## src/rtl/fetch_unit.sv

```systemverilog
// Instruction fetch front end: owns PC, IR and a one-word prefetch buffer, and
// turns the control unit's IRWrite/PCWrite commands into imem requests.
module fetch_unit #(
    parameter int                DATA_W   = 16,
    parameter logic [DATA_W-1:0] RESET_PC = '0,
    parameter int                PC_STEP  = 2
) (
    input  logic              CLK,
    input  logic              Reset,
    input  logic              IRWrite,
    input  logic              PCWrite,
    input  logic              PCWriteCond,
    input  logic              Zero,
    input  logic [1:0]        PCSource,
    input  logic [DATA_W-1:0] ALUOut,
    input  logic [DATA_W-1:0] imem_rdata,
    input  logic              imem_ready,
    output logic              imem_req,
    output logic [DATA_W-1:0] imem_addr,
    output logic [DATA_W-1:0] PC,
    output logic [DATA_W-1:0] IR,
    output logic [3:0]        op,
    output logic              Stall
);

    typedef enum logic {FETCH = 1'b0, VALID = 1'b1} state_t;

    state_t            state_q;
    logic [DATA_W-1:0] pc_q, pc_d;
    logic [DATA_W-1:0] ir_q;
    logic [DATA_W-1:0] buf_q;
    logic              pc_en;
    logic              ir_ld;
    logic [DATA_W-1:0] ir_word;

    // Stall gates the PC write so a combined IRWrite+PCWrite step is atomic.
    assign Stall   = ~Reset & IRWrite & (state_q == FETCH) & ~imem_ready;
    assign pc_en   = (PCWrite | (PCWriteCond & Zero)) & ~Stall & (PCSource != 2'b11);
    assign ir_ld   = IRWrite & ~Stall;
    assign ir_word = (state_q == VALID) ? buf_q : imem_rdata;

    always_comb begin
        pc_d = pc_q;
        unique case (PCSource)
            2'b00:   pc_d = pc_q + DATA_W'(PC_STEP);
            2'b01:   pc_d = ALUOut;
            2'b10:   pc_d = {pc_q[DATA_W-1:DATA_W-3], ir_q[DATA_W-5:0], 1'b0};
            default: pc_d = pc_q;
        endcase
    end

    always_ff @(posedge CLK) begin
        if (Reset) begin
            state_q <= FETCH;
            pc_q    <= RESET_PC;
            ir_q    <= '0;
            buf_q   <= '0;
        end else begin
            if (ir_ld)
                ir_q <= ir_word;
            if (pc_en)
                pc_q <= pc_d;
            unique case (state_q)
                FETCH: begin
                    // Data returning alongside a PC change belongs to the old address.
                    if (!pc_en && imem_ready) begin
                        buf_q   <= imem_rdata;
                        state_q <= VALID;
                    end
                end
                VALID: begin
                    if (pc_en)
                        state_q <= FETCH;
                end
                default: state_q <= FETCH;
            endcase
        end
    end

    assign imem_req  = ~Reset & (state_q == FETCH);
    assign imem_addr = pc_q;
    assign PC        = pc_q;
    assign IR        = ir_q;
    assign op        = ir_q[DATA_W-1:DATA_W-4];

endmodule

```

## config.mk

```make
export PLATFORM = asap7
export DESIGN_NAME = fetch_unit
export DESIGN_NICKNAME = d
export VERILOG_FILES = /design/src/rtl/fetch_unit.sv
export SDC_FILE = /design/constraint.sdc
export NUM_CORES = 1
export LEC_CHECK = 0
export ABC_AREA = 1
export ABC_CLOCK_PERIOD_IN_PS = 225
export BUFFER_PORTS_ARGS = -buffer_cell BUFx2_ASAP7_75t_R
export CORE_UTILIZATION = 54
export CORNER = BC
export CTS_CLUSTER_DIAMETER = 15
export CTS_CLUSTER_SIZE = 14
export DETAILED_ROUTE_END_ITERATION = 8
export HOLD_SLACK_MARGIN = 2.0
export PLACE_DENSITY = 0.82
export REMOVE_ABC_BUFFERS = 1
export SLEW_MARGIN = 10
export SYNTH_ARGS = -nofsm -noshare
export SYNTH_HDL_FRONTEND = slang
export SYNTH_SLANG_ARGS = --single-unit
```

## constraint.sdc

```tcl
# times in ps, capacitances in fF
create_clock -name CLK -period 225 [get_ports CLK]
set_input_delay 0 -clock CLK [delete_from_list [all_inputs] [get_ports CLK]]
set_output_delay 0 -clock CLK [all_outputs]
set_load 2 [all_outputs]
```

## asap7_excerpts/config.mk

```make
# Excerpt of asap7/config.mk
# The design's config.mk overrides what is set with ?=.
export DONT_USE_CELLS          = *x1p*_ASAP7* *xp*_ASAP7*
export DONT_USE_CELLS          += SDF* ICG*
export PLACE_DENSITY ?= 0.60
export MIN_ROUTING_LAYER       ?= M2
export MIN_CLK_ROUTING_LAYER   ?= M4
export MAX_ROUTING_LAYER       ?= M7
```

## asap7_excerpts/tech.lef

```lef
# Excerpt of asap7/lef/asap7_tech_1x_201209.lef
LAYER M1
  TYPE ROUTING ;
  DIRECTION VERTICAL ;
  PITCH 0.036 ;
  WIDTH 0.018 ;
END M1
LAYER M2
  TYPE ROUTING ;
  DIRECTION HORIZONTAL ;
  WIDTH 0.018 ;
  PITCH 0.045 0.036 ;
END M2
LAYER M3
  TYPE ROUTING ;
  DIRECTION VERTICAL ;
  PITCH 0.036 ;
  WIDTH 0.018 ;
END M3
LAYER M4
  TYPE ROUTING ;
  DIRECTION HORIZONTAL ;
  PITCH 0.048 ;
  WIDTH 0.024 ;
END M4
LAYER M5
  TYPE ROUTING ;
  DIRECTION VERTICAL ;
  PITCH 0.048 ;
  WIDTH 0.024 ;
END M5
LAYER M6
  TYPE ROUTING ;
  DIRECTION HORIZONTAL ;
  PITCH 0.064 ;
  WIDTH 0.032 ;
END M6
LAYER M7
  TYPE ROUTING ;
  DIRECTION VERTICAL ;
  PITCH 0.064 ;
  WIDTH 0.032 ;
  TYPE ROUTING ;
  DIRECTION VERTICAL ;
END M7
# Excerpt of asap7/lef/asap7sc7p5t_28_R_1x_220121a.lef
SITE asap7sc7p5t
  CLASS CORE ;
  SIZE 0.054 BY 0.270 ;
END asap7sc7p5t
```

## asap7_excerpts/setRC.tcl

```tcl
# Excerpt of asap7/setRC.tcl
# kohm/um and fF/um, for estimates until the routed wires are extracted.
set_layer_rc -layer M2 -resistance 4.62311E-02 -capacitance 1.84542E-01
set_layer_rc -layer M3 -resistance 3.63251E-02 -capacitance 1.53955E-01
set_layer_rc -layer M4 -resistance 2.03083E-02 -capacitance 1.89434E-01
set_layer_rc -layer M5 -resistance 1.93005E-02 -capacitance 1.71593E-01
set_layer_rc -layer M6 -resistance 1.18619E-02 -capacitance 1.76146E-01
set_layer_rc -layer M7 -resistance 1.25311E-02 -capacitance 1.47030E-01
set_wire_rc -signal -resistance 3.23151E-02 -capacitance 1.73323E-01
set_wire_rc -clock -resistance 5.13971E-02 -capacitance 1.44549E-01
```

## asap7_excerpts/cells.lib

```liberty
/* Parts of the Liberty data used for synthesis and timing (excerpt, values as in the source).
   Cells: for some kinds of gate, the type with the most instances after synthesis of run 1. It also
   covers part of the worst setup path after layout of run 1. Some of that path's arcs have their
   delay table, with only the index points near the path's slews and loads. All files have the units
   and conditions of the first. Everything else is left out. */
/* asap7/lib/NLDM/asap7sc7p5t_AO_RVT_FF_nldm_211120.lib.gz */
library (asap7sc7p5t_AO_RVT_FF_nldm_211120) {
  delay_model : table_lookup;
  capacitive_load_unit (1,ff);
  leakage_power_unit : "1pW";
  time_unit : "1ps";
  voltage_unit : "1V";
  input_threshold_pct_fall : 50;
  input_threshold_pct_rise : 50;
  nom_temperature : 0;
  nom_voltage : 0.77;
  output_threshold_pct_fall : 50;
  output_threshold_pct_rise : 50;
  slew_lower_threshold_pct_fall : 10;
  slew_lower_threshold_pct_rise : 10;
  slew_upper_threshold_pct_fall : 90;
  slew_upper_threshold_pct_rise : 90;
  operating_conditions (PVT_0P77V_0C) {
    process : 1;
    temperature : 0;
    voltage : 0.77;
  }
  lu_table_template (delay_template_7x7_x1) {
    variable_1 : input_net_transition;
    variable_2 : total_output_net_capacitance;
  }
  cell (AOI21x1_ASAP7_75t_R) {
    area : 0.11664;
    leakage_power () {
      value : 80.7926;
    }
    pin (Y) {
      direction : output;
      function : "(!A1 * !B) + (!A2 * !B)";
      timing () {
        related_pin : "A2";
        timing_sense : negative_unate;
        timing_type : combinational;
        cell_fall (delay_template_7x7_x1) {
          index_1 ("5, 10, 20");
          index_2 ("0.36, 0.72");
          values ( \
            "5.28739, 6.04325", \
            "6.09042, 6.92913", \
            "7.27869, 8.257" \
          );
        }
      }
    }
    pin (A1) {
      direction : input;
      capacitance : 1.23979;
    }
    pin (A2) {
      direction : input;
      capacitance : 1.08977;
    }
    pin (B) {
      direction : input;
      capacitance : 1.24162;
    }
  }
}
/* asap7/lib/NLDM/asap7sc7p5t_INVBUF_RVT_FF_nldm_220122.lib.gz */
library (asap7sc7p5t_INVBUF_RVT_FF_nldm_211120) {
  lu_table_template (delay_template_7x7_x1) {
    variable_1 : input_net_transition;
    variable_2 : total_output_net_capacitance;
  }
  cell (BUFx2_ASAP7_75t_R) {
    area : 0.0729;
    leakage_power () {
      value : 86.9786;
    }
    pin (Y) {
      direction : output;
      function : "A";
      timing () {
        related_pin : "A";
        timing_sense : positive_unate;
        timing_type : combinational;
        cell_rise (delay_template_7x7_x1) {
          index_1 ("10, 20");
          index_2 ("1.44, 2.88");
          values ( \
            "14.375, 16.6819", \
            "17.1077, 19.4002" \
          );
        }
      }
    }
    pin (A) {
      direction : input;
      capacitance : 0.577042;
    }
  }
  cell (INVx1_ASAP7_75t_R) {
    area : 0.04374;
    leakage_power () {
      value : 32.6162;
    }
    pin (Y) {
      direction : output;
      function : "!A";
    }
    pin (A) {
      direction : input;
      capacitance : 0.683716;
    }
  }
}
/* asap7/lib/NLDM/asap7sc7p5t_SIMPLE_RVT_FF_nldm_211120.lib.gz */
library (asap7sc7p5t_SIMPLE_RVT_FF_nldm_250407) {
  lu_table_template (delay_template_7x7) {
    variable_1 : input_net_transition;
    variable_2 : total_output_net_capacitance;
  }
  cell (NAND2x1_ASAP7_75t_R) {
    area : 0.08748;
    cell_leakage_power : 73.0228;
    leakage_power () {
      value : 73.0228;
    }
    pin (Y) {
      direction : output;
      function : "(!A) + (!B)";
      timing () {
        related_pin : "A";
        timing_sense : negative_unate;
        timing_type : combinational;
        cell_rise (delay_template_7x7) {
          index_1 ("20, 40, 80, 160");
          index_2 ("1.44, 2.88");
          values ( \
            "14.6909, 18.764", \
            "19.5726, 24.8797", \
            "26.6672, 33.6571", \
            "37.2873, 46.4897" \
          );
        }
      }
    }
    pin (A) {
      direction : input;
      capacitance : 1.07898;
    }
    pin (B) {
      direction : input;
      capacitance : 1.08055;
    }
  }
  cell (NOR2x2_ASAP7_75t_R) {
    area : 0.1458;
    pin (Y) {
      direction : output;
      function : "(!A * !B)";
      timing () {
        related_pin : "A";
        timing_sense : negative_unate;
        timing_type : combinational;
        cell_fall (delay_template_7x7) {
          index_1 ("20, 40");
          index_2 ("11.52, 23.04, 46.08");
          values ( \
            "23.7455, 37.2477, 64.1424", \
            "29.9906, 43.7167, 70.5953" \
          );
        }
      }
    }
    pin (A) {
      direction : input;
      capacitance : 2.10831;
    }
    pin (B) {
      direction : input;
      capacitance : 2.22658;
    }
  }
}
/* asap7/lib/NLDM/asap7sc7p5t_SEQ_RVT_FF_nldm_220123.lib */
library (asap7sc7p5t_SEQ_RVT_FF_nldm_220123) {
  lu_table_template (delay_template_7x7) {
    variable_1 : input_net_transition;
    variable_2 : total_output_net_capacitance;
  }
  cell (DFFHQNx1_ASAP7_75t_R) {
    area : 0.2916;
    leakage_power () {
      value : 150.698;
    }
    pin (QN) {
      direction : output;
      function : "IQN";
      timing () {
        related_pin : "CLK";
        timing_sense : non_unate;
        timing_type : rising_edge;
        cell_fall (delay_template_7x7) {
          index_1 ("20, 40");
          index_2 ("1.44, 2.88, 5.76");
          values ( \
            "40.0331, 45.8049, 54.6668", \
            "43.9543, 49.7248, 58.5865" \
          );
        }
      }
    }
    pin (CLK) {
      direction : input;
      capacitance : 0.52201;
    }
    pin (D) {
      direction : input;
      capacitance : 0.62135;
    }
    ff (IQN,IQNN) {
      clocked_on : "CLK";
      next_state : "!D";
    }
  }
}
```

After elaboration in Yosys (flattened, before gate mapping) --
Cells that the tools add are included.
Operators by class: reduce and logical (&&, ||, !) cells 8, bitwise operators 14, $add $sub $neg 1, eq/ne operators 3, multiplexer cells 5
Operator list (count):
- one-hot mux 16 bit (3 select lines) | 1
- adder 16 x 2 -> 16 bit (second input constant) | 1
- two-way mux 16 bit | 1
- bitwise AND 1 bit | 8
- NOT 1 bit | 5
- AND reduction 2 bit | 2
- AND reduction 3 bit | 1
- nonzero test 3 bit | 1
- equality test 2 x 1 -> 1 bit (second input constant) | 1
- equality test 2 bit (second input constant) | 1
- logical NOT 2 bit | 1
- two-way mux 1 bit | 2
- inequality test 2 bit (second input constant) | 1
- one-hot mux 1 bit (2 select lines) | 1
- nonzero test 2 bit | 1
- logical AND 1 bit | 1
- logical NOT 1 bit | 1
- OR 1 bit | 1
Storage, ports and cells: word-level logic and storage cells 36, flip-flop bits (word level) 49, input bits 41, output and inout port bits 54

Logic depth before layout (Yosys ltp) --
Gate-level depths: netlist of run 1.
depth in word-level cells 11, gate-level depth with buffers 9, gate-level depth less buffers 7

Worst setup path before layout of run 1 --
No wires, ideal clock.
path type register to register, start register pc_q[1] (netlist: PC[1]), end register pc_q[9] (netlist: PC[9]), slack 40.7 ps, cell stages (with the launch flop) 7, data arrival time 169.5 ps, library setup time 14.8 ps, clock period less this slack 184.3 ps, buffers on the path 0, cell sequence DFFHQNx1 NOR2x1 NAND2x1 NOR2x1 AOI21x1 OAI21x1 AOI21x1
On the way: word-level cells in the longest chain between the ends 2
RTL lines:
- from (decl) | RTL line 29 | logic [DATA_W-1:0] pc_q, pc_d;
- from (signal assigned) | RTL line 62 | pc_q <= pc_d;
- adder 16 x 2 -> 16 bit | RTL line 45 | 2'b00: pc_d = pc_q + DATA_W'(PC_STEP);
- one-hot mux 16 bit (3 select lines) | RTL line 44 | unique case (PCSource)
No other way between the ends. A chain may end at the register's enable or synchronous reset.

Worst setup path in the final report of run 1 --
start register state_q, end register buf_q[13]
On the way: word-level cells in the longest chain between the ends 9
RTL lines:
- from (decl) | RTL line 28 | state_t state_q;
- from (signal assigned) | RTL line 54 | state_q <= FETCH;
- from (signal assigned) | RTL line 68 | state_q <= VALID;
- from (signal assigned) | RTL line 73 | state_q <= FETCH;
- NOT 1 bit (no source line) *
- bitwise AND 1 bit (2 in series) | RTL line 37 | assign Stall = ~Reset & IRWrite & (state_q == FETCH) & ~imem_ready;
- NOT 1 bit | RTL line 38 | assign pc_en = (PCWrite | (PCWriteCond & Zero)) & ~Stall & (PCSource != 2'b11);
- bitwise AND 1 bit (2 in series) | RTL line 38
- logical NOT 1 bit | RTL line 66 | if (!pc_en && imem_ready) begin
- logical AND 1 bit | RTL line 66
- AND reduction 2 bit (no source line) *
- to (signal assigned) | RTL line 67 | buf_q <= imem_rdata;
- to (decl) | RTL line 31 | logic [DATA_W-1:0] buf_q;
Mark *: on every way between the ends. The rest lies on a longest branch, timed or not.

Cells and area after synthesis of run 1, for the excerpt's cell types --
Instances and area:
- NAND2x1 | count 72, area of all instances 6.299 um^2
- INVx1 | count 58, area of all instances 2.537 um^2
- DFFHQNx1 | count 49, area of all instances 14.288 um^2
- AOI21x1 | count 39, area of all instances 4.549 um^2
- BUFx2 | count 35, area of all instances 2.552 um^2
- NOR2x2 | count 2, area of all instances 0.292 um^2
- types not in the excerpt (18) | count 142, area of all instances 15.382 um^2
- total | count 397, area of all instances 45.898 um^2

Cell delays on the worst setup path of the routed design of run 1 --
Extracted parasitics: loads include the wires, and delays are computed at the effective capacitance, not at the whole load.
Start of the path: path type register to register, launch clock arrival 41.9 ps
Arcs:
- DFFHQNx1 | timing arc CLK to QN, edge in and out rise to fall, input wire delay 0.0 ps, slew at the input 34.1 ps, output load 2.83 fF, cell delay 48.3 ps
- BUFx3 | timing arc A to Y, edge in and out fall to fall, input wire delay 0.1 ps, slew at the input 24.8 ps, output load 33.29 fF, cell delay 40.1 ps
- NAND2x1 | timing arc A to Y, edge in and out fall to rise, input wire delay 1.7 ps, slew at the input 65.1 ps, output load 2.88 fF, cell delay 30.3 ps
- NOR2x2 | timing arc A to Y, edge in and out rise to fall, input wire delay 0.2 ps, slew at the input 34.4 ps, output load 21.23 fF, cell delay 38.5 ps
- NAND2x1 | timing arc B to Y, edge in and out fall to rise, input wire delay 3.5 ps, slew at the input 68.8 ps, output load 0.91 fF, cell delay 18.0 ps
- BUFx2 | timing arc A to Y, edge in and out rise to rise, input wire delay 0.1 ps, slew at the input 19.8 ps, output load 1.18 fF, cell delay 16.6 ps
- AOI21x1 | timing arc A2 to Y, edge in and out rise to fall, input wire delay 0.1 ps, slew at the input 7.1 ps, output load 0.59 fF, cell delay 6.1 ps
- BUFx2 | timing arc A to Y, edge in and out fall to fall, input wire delay 0.0 ps, slew at the input 17.8 ps, output load 0.83 fF, cell delay 16.5 ps
At the end point: data arrival time 262.2 ps, data required time 269.5 ps, slack 7.3 ps

==> results of run 1 <==
-- cell usage after synthesis (all sizes together) --
master,instances
AO22,10
OAI21,29
OA211,16
AOI21,39
DFFHQN,49
AO21,13
BUF,42
AOI22,2
NOR3,1
AND3,5
NAND2,74
NOR2,31
NAND3,1
INV,60
OA21,18
XOR2,1
AND2,4
AOI211,2
-- cell families (layout without fill, tap and decap cells) --
| logic type | Yosys count | after routing | share of synthesized area, % |
|---|---|---|---|
| and+or+nand+nor | 116 | 116 | 23.2 |
| xor gates and xnor gates | 1 | 1 | 0.349 |
| buffers and inverters | 102 | 279 | 13.2 |
| AOI/OAI and AO/OA | 129 | 129 | 32.1 |
| DFF | 49 | 49 | 31.1 |
-- state kept, by name, indices dropped and copies added, names as in the netlist --
name and cells:
IR 16, PC 16, buf_q 16, state_q 1
-- critical path, stage by stage (launching register included) --
cell,delay [ps]
DFFHQNx1,48
BUFx3,40
NAND2x1,30
NOR2x2,39
NAND2x1,18
BUFx2,17
AOI21x1,6
BUFx2,17
-- final timing paths --
kind	start	end	depth (start not counted)
max	state_q	buf_q[13]	7
min	ALUOut[8]	PC[8]	6
max reg2reg	state_q	buf_q[13]	7
min reg2reg	state_q	state_q	2
-- routing by layer --
layer	global-route usage (%)	share of wire (%)	up-vias
M5	2.92	4.6	0
M7	0	0	-
M2	20.6	33	2014
M1	-	-	1605
M3	22.2	51	233
M6	0	0	0
M4	3.29	11	55
-- cell type report --
cell class | count | area, µm² | area share, %
Multi-Input combinational cell | 246 | 25.5 | 41.7
Timing Repair Buffer | 211 | 15.5 | 25.3
Sequential cell | 49 | 14.3 | 23.3
Inverter | 60 | 2.67 | 4.36
Tap cell | 66 | 1.92 | 3.14
Clock buffer | 8 | 1.31 | 2.14
-- where the power goes --
group	leakage [nW]	switching, mW	internal [mW]	total (mW)
clock network	1.17	0.113	0.155	0.267
logic	27.4	0.159	0.135	0.294
registers	7.95	0.0163	0.359	0.375
-- through the flow --
| step | util, % | setup TNS (ps) | total power [mW] |
|---|---|---|---|
| after CTS | 74.8 | 0 | 0.937 |
| after floorplan | - | -3139 | 0.560 |
| after detailed placement | 63.4 | 0 | 0.637 |
| final | 74.8 | 0 | 0.937 |
| after global placement | 63.4 | 0 | 0.634 |
| after global routing | 74.8 | 0 | 0.962 |
==> metrics.txt, run 1 <==
clk buf depth=2; final worst slack=7.27 ps; Max Clock Freq=4.59 GHz; antenna-violating nets left=0; clock skew after layout=4.29 ps; M4 wire len=112 µm; initial core utilization=56.1%; Peak VDD IR=0.00561 V; Final period util=96.8%; Slew Viols, Final=0; fin crit period=218 ps; # port buffers=94; CP Max Fanout=34; First DRT Iteration DRCs=73; Crit Path Class=reg -> reg; transition time of the tightest slew-check pin=106 ps; largest net degree at the start of global routing=35; CTS H-Tree Depth=2; cts hold-fix bufs=109; WP data required=270 ps; Reg2Reg Setup Slack=7 ps; Hold/Removal Path Class=in -> reg; Avg Inst Size Synth=0.116 µm²; status=completed; # placed instances=522; Design Area, Final=61.2 µm²; FILL cells=414; n_diodes=0; Netlist cell types=24; global route overflow=0; Post-CTS Setup Inserts=0; Resized cells post-CTS=0; Synth Register Bits=49; Layout Nets=614; CTS Sinks=49; Die Y=11.2 µm; Synth Warn #=1; top post-synthesis cells by area=DFFHQNx1 31%, NAND2x1 14%, AOI21x1 9.9%, OAI21x1 7.4%, BUFx2 5.6%; total core area=81.8 µm²; Setup Viol. Count Final=0; RSZ-0062 raised after global routing=no; Seq/Total Area, Yosys=31.1%; area leader, netlist=DFFHQNx1; Clock Pin Slew Worst Setup and Hold Paths=34 ps; pre-CTS setup slack=29.0 ps; routed length per instance=1.56 µm; num ports=95; max_cap viols=0; most frequent cells in the layout=210 x BUFx2, 72 x NAND2x1, 58 x INVx1; Leak=36.5 nW; fin cells=640; Total GRT Usage=10.2%; CTS Root Cell=BUFx2; first-pass GRT wire length=1670 µm; routed wire length on M3=512 µm; DRT M2 WL=327 µm; width of the die=11.2 µm; number of remaining DRC errors=0; Core Rows=33; P per Cell Area=15300 mW/mm²; DP HPWL=686 µm; CTS tree=done; hold slack final=4.81 ps; vias in the first global route=3906; Clock Latency Late Sink=42 ps; Cell Area, Synth=45.9 µm²; DR pass1 iterations=3; Synth top area share=31.1%; Area growth syn-to-layout=33.4%; Worst EP arrival=262 ps; Cells after Synth=397; gp weighted congestion=0.550; Via density=6.10; routed wire length=999 µm; Inserted Clock Buffers=5; Die ar.=126 µm²; commonest non-fill, non-tap cell in the layout=BUFx2; Via Count=3907; CP Capture Type=flop; CP Launch Type=flop; dpl cell area=51.9 µm²; share of layout cells above drive strength 1=46.2%; Rel. slew slack=67.0%; Final Hold Fails=0
(Power assumes the default switching activity.)
==> inputs of run 2 (changes only) <==
ABC_CLOCK_PERIOD_IN_PS = 280   (was 225)
BUFFER_PORTS_ARGS = -buffer_cell BUFx3_ASAP7_75t_R   (was -buffer_cell BUFx2_ASAP7_75t_R)
CORE_UTILIZATION = 58   (was 54)
PLACE_DENSITY = 0.87   (was 0.82)
clock period = 280 ps   (was 225 ps; I/O delays follow)
==> run 2 against run 1 <==
Against the previous run:
- routed wire length increased by 13%
- final area increased by 1.8%
- setup slack improved by 16 ps
- sequential share of layout area decreased by 0.41 points
- count of clock-buffer cells in the layout decreased by 1
- non-clock buffer count increased by 7
- sequential cell count unchanged
- fmax decreased by 15%
- core utilization increased by 6.6 points
==> metrics.txt, run 2 (same netlist as run 1, synthesis figures left out) <==
Design Area, Final=62.3 µm² (+1.8%); Peak VDD IR=0.00325 V (-42%); Die Y=10.9 µm (-2.9%); global route overflow=0 (unchanged); Core Rows=32 (-3.0%); FILL cells=340 (-18%); Setup TNS Final=0 ps (unchanged); Sequential Power Share=44.0% (+3.9 points); Inserted Clock Buffers=5 (unchanged); P per Cell Area=11000 mW/mm² (-28%); Hold/Removal Path Class=in -> reg; Area growth syn-to-layout=35.8%; M4 wire len=99 µm (-12%); CP Max Fanout=34 (unchanged); Crit Path Class=reg -> reg; most frequent cells in the layout=126 x BUFx2, 98 x BUFx3, 72 x NAND2x1; width of the die=10.9 µm (-2.9%); commonest non-fill, non-tap cell in the layout=BUFx2; First DRT Iteration DRCs=75 (+2.7%); clk buf depth=2 (unchanged); Clock Latency Late Sink=44 ps (+2 ps); DR pass1 iterations=4 (+1); initial core utilization=60.0% (+3.9 points); Setup Viol. Count Final=0 (unchanged); final worst slack=23.3 ps (+16.1 ps); CTS Root Cell=BUFx2; first-pass GRT wire length=1740 µm (+4.4%); Clock Pin Slew Worst Setup and Hold Paths=35 ps (about the same); Worst EP arrival=301 ps (+39 ps); fin cells=645 (+0.78%); n_diodes=0 (unchanged); worst stage delay on the critical path=48 ps (about the same); worst-path cell chain=BUFx3 -> NAND2x1 -> BUFx3 -> NOR2x2 -> NAND2x1 -> BUFx2 -> AOI21x1 -> BUFx2; fin crit period=257 ps (+38.9 ps); Max Clock Freq=3.90 GHz (-15%); DP HPWL=691 µm (+0.74%); max_cap viols=0 (unchanged); largest net degree at the start of global routing=35 (unchanged); Logic pwr share=37.2% (+5.8 points); Clk pwr share=18.8% (-9.7 points); dpl cell area=52.9 µm² (+2.0%); total core area=76.5 µm² (-6.5%); Via density=6.29 (+3.1%); CP Launch Type=flop; Total GRT Usage=11.0% (+0.80 points); switching share of power=34.2% (+3.5 points); transition time of the tightest slew-check pin=105 ps (-0.573 ps); critical path's slowest cell=DFFHQNx1; share of layout cells above drive strength 1=46.8% (+0.65 points); Layout Nets=621 (+1.1%); CTS Sinks=49 (unchanged); Final period util=91.7% (-5.1 points); CTS tree=done; Int Pwr=0.452 mW (-30%); Rel. slew slack=67.1% (+0.18 points); vias in the first global route=3921 (+0.38%); # port buffers=94 (unchanged); hold slack final=10.5 ps (+5.72 ps); pre-CTS setup slack=53.1 ps (+24.1 ps); Die ar.=119 µm² (-5.7%); routed length per instance=1.75 µm (+12%); antenna-violating nets left=0 (unchanged); routed wire length on M3=610 µm (+19%); clock skew after layout=4.39 ps (+0.0936 ps); num ports=95 (unchanged); Post-CTS Setup Inserts=0 (unchanged); # placed instances=517 (-0.96%); Slew Viols, Final=0 (unchanged); gp weighted congestion=0.534 (-2.9%); Final Hold Fails=0 (unchanged); CP Capture Type=flop; Switching Power=0.235 mW (-18%); Via Count=4058 (+3.9%); CTS H-Tree Depth=2 (unchanged); status=completed; WP data required=324 ps (+55 ps); routed wire length=1130 µm (+13%); number of remaining DRC errors=0 (unchanged); DRT M2 WL=365 µm (+12%); RSZ-0062 raised after global routing=no; Leak=38.3 nW (+5.0%)
run 2: cell count changes in the layout (fill, tap and decap cells not counted):
| cell | previous run | this run |
|---|---|---|
| BUFx3 | 7 | 98 |
| BUFx2 | 210 | 126 |
| BUFx24 | 2 | 0 |
| BUFx4f | 0 | 1 |
| INVx3 | 1 | 2 |
run 2: layer usage:
layer | vias to the layer above | global-route usage [%]
M5 | 2 | 3.58
M1 | 1619 | -
M2 | 2104 | 22.2
M7 | - | 0
M3 | 271 | 24.0
M6 | 0 | 0
M4 | 62 | 2.98
run 2: final cells by class:
cell class	count	area [µm²]	area share (%)
clock buffers	7	0.554	0.889
clock inverters	1	0.0729	0.117
multi-input cells	246	25.5	41.0
flip-flops and latches	49	14.3	22.9
inverters	60	2.67	4.28
repair buffers	218	17.3	27.8
well taps	64	1.87	2.99
run 2: path summary, 6_finish.rpt:
check,slack [ps],depth (start not counted),end,startpoint
hold reg to reg,56,2,IR[1],IR[1]
setup / recovery,23,8,buf_q[5],state_q
hold / removal,11,6,PC[1],ALUOut[1]
setup reg to reg,23,8,buf_q[5],state_q
run 2: worst max-delay path: cells and delay by family, from the launching register on:
family          cells  cell delay, ps
simple gates        3              84
compound gates      1               8
buf+inv             4             111
flops               1              48
run 2: timing repair:
item | 4_1_cts | 5_1_grt
hold buffers | 106 | 14
hold endpoints to repair | 39 | 10
gates resized for setup | 0 | 0
run 2: stage by stage:
step	util [%]	power [mW]
after floorplan	-	0.450
after global placement	69.2	0.521
after detailed placement	69.2	0.524
after CTS	80.1	0.676
after global routing	81.4	0.703
final	81.4	0.687
run 2: power groups by stage:
stage | registers (mW) | logic [mW] | clock network, mW
4_1_cts | 0.302 | 0.247 | 0.127
6_report | 0.302 | 0.256 | 0.129
5_1_grt | 0.303 | 0.266 | 0.134
3_3_place_gp | 0.311 | 0.210 | 0
2_1_floorplan | 0.314 | 0.136 | 0
3_5_place_dp | 0.312 | 0.213 | 0
==> inputs of run 3 (changes only) <==
BUFFER_PORTS_ARGS = unset   (was -buffer_cell BUFx3_ASAP7_75t_R)
CORE_UTILIZATION = 65   (was 58)
DONT_BUFFER_PORTS = 1   (was unset)
PLACE_DENSITY = 0.84   (was 0.87)
==> run 3 against run 2 <==
Against the previous run:
- fmax up 7.8%
- first-iteration DRC count down 40%
- largest cell class unchanged
- non-clock buffer count down 84
==> metrics.txt, run 3 (same netlist as run 1, synthesis figures left out) <==
WP data required=314 ps (-11 ps); Core Rows=30 (-6.3%); switching share of power=32.9% (-1.3 points); CP Buf/Inv Count=5 (+1); critical path's slowest cell=INVx3; total core area=67.8 µm² (-11%); Final Hold Fails=0 (unchanged); status=completed; Worst Hold Launch=PCWriteCond; Via Count=3662 (-9.8%); Final period util=85.0% (-6.7 points); clock skew after layout=5.05 ps (+0.659 ps); CTS Sinks=49 (unchanged); fin cells=557 (-14%); P per Cell Area=12400 mW/mm² (+13%); share of layout cells above drive strength 1=37.8% (-9.0 points); Worst setup startpoint=Reset; Inserted Clock Buffers=5 (unchanged); Worst EP arrival=272 ps (-29 ps); DP HPWL=601 µm (-13%); largest net degree at the start of global routing=35 (unchanged); cts hold-fix bufs=104 (-1.9%); CTS tree=done; Hold/Removal Path Class=in -> reg; Worst R2R Path Depth=7 (-1); Leak=32.5 nW (-15%); Die ar.=108 µm² (-8.8%); initial core utilization=67.7% (+7.7 points); Rel. slew slack=61.7% (-5.4 points); worst-path cell chain=BUFx2 -> INVx3 -> NAND2x2 -> NOR2x2 -> NOR3x2 -> BUFx3 -> OAI21x1 -> BUFx2 -> AOI21x1 -> BUFx2; Int Pwr=0.460 mW (+1.7%); num ports=95 (unchanged); First DRT Iteration DRCs=45 (-40%); Setup TNS Final=0 ps (unchanged); CTS Root Cell=BUFx2; width of the die=10.4 µm (-4.5%); Reg2Reg Setup Slack=56 ps (+33 ps); Clock Pin Slew Worst Setup and Hold Paths=34 ps (about the same); Area growth syn-to-layout=19.9%; antenna-violating nets left=0 (unchanged); Clock Latency Late Sink=43 ps (about the same); n_diodes=0 (unchanged); CP Capture Type=flop; Max Clock Freq=4.20 GHz (+7.8%); worst stage delay on the critical path=49 ps (about the same); Crit Path Class=in -> reg; gp weighted congestion=0.536 (+0.32%); worst hold path depth=5 (-1); Via density=6.57 (+4.5%); fin crit period=238 ps (-18.6 ps); DR pass1 iterations=4 (unchanged); Die Y=10.4 µm (-4.5%); Setup Viol. Count Final=0 (unchanged); max_cap viols=0 (unchanged); vias in the first global route=3368 (-14%); transition time of the tightest slew-check pin=122 ps (+17.3 ps); Design Area, Final=55.1 µm² (-12%); first-pass GRT wire length=1500 µm (-14%); clk buf depth=2 (unchanged); # port buffers=0 (-100%); CP Max Fanout=27 (-21%); Total GRT Usage=10.6% (-0.37 points); hold endpoint=PC[0]; final worst slack=42.0 ps (+18.6 ps); Layout Nets=537 (-14%); Slew Viols, Final=0 (unchanged); Switching Power=0.225 mW (-4.2%); number of remaining DRC errors=0 (unchanged); reg-to-reg startpoint=state_q; Logic pwr share=30.4% (-6.8 points); Peak VDD IR=0.00432 V (+33%); Most Frequent Cell on Critical Path=BUFx2; flip-flop and latch area=14.3 µm² (unchanged); Post-CTS Setup Inserts=0 (unchanged); end of the worst register-to-register path=buf_q[6]; dpl cell area=44.5 µm² (-16%); Multi-input gate area=25.5 µm² (unchanged); routed length per instance=1.73 µm (-1.1%); CP Launch Type=input port; Resized cells post-CTS=0 (unchanged); CTS H-Tree Depth=2 (unchanged); # placed instances=418 (-19%); pre-CTS setup slack=81.1 ps (+28.0 ps); most frequent cells in the layout=136 x BUFx2, 72 x NAND2x1, 58 x INVx1; RSZ-0062 raised after global routing=no; commonest non-fill, non-tap cell in the layout=BUFx2; FILL cells=315 (-7.4%); Sequential Power Share=44.0% (about the same); final core utilization=81.2% (-0.24 points); CP delay by family, top=buffers and inverters; Clk pwr share=25.5% (+6.7 points); routed wire length=965 µm (-15%); global route overflow=0 (unchanged)
run 3: through the flow:
step | hold WS (ps) | power (mW)
after floorplan | -5.27 | 0.450
after global placement | -0.251 | 0.462
after detailed placement | -1.17 | 0.465
after CTS | -19.5 | 0.674
after global routing | 2.54 | 0.701
final | 0.867 | 0.685
run 3: power by group through the flow:
stage,sequential (mW),combinational [mW],clock (mW)
2_1_floorplan,0.314,0.136,0
3_3_place_gp,0.311,0.151,0
3_5_place_dp,0.311,0.153,0
4_1_cts,0.302,0.197,0.175
5_1_grt,0.303,0.217,0.181
6_report,0.302,0.208,0.175
run 3: worst max path at each step:
stage / end / slack, ps / depth (start not counted)
after floorplan: buf_q[0] / -48 / 4
after global placement: PC[9] / 88 / 6
after detailed placement: PC[9] / 81 / 6
after CTS: PC[3] / 40 / 10
after global routing: PC[3] / 30 / 10
final: PC[3] / 42 / 10
run 3: cell type report:
type	instances	area share [%]
Clock buffer	7	1.67
Multi-Input combinational cell	246	46.4
Inverter	60	4.85
Timing Repair Buffer	134	17.8
Tap cell	60	3.18
Clock inverter	1	0.132
Sequential cell	49	26.0
run 3: metal layers:
layer | global-route usage (%) | wire length, µm
M7 | 0 | 0
M6 | 0 | 0
M5 | 3.96 | 55
M4 | 3.03 | 82
M3 | 23.7 | 510
M2 | 20.4 | 316
run 3: worst reg2reg max path, stage by stage, from the launching register on:
cell and delay, ps:
DFFHQNx1 49, BUFx3 37, NAND2x1 41, NOR2x2 39, NAND2x1 19, BUFx2 16, AOI21x1 7, BUFx2 18
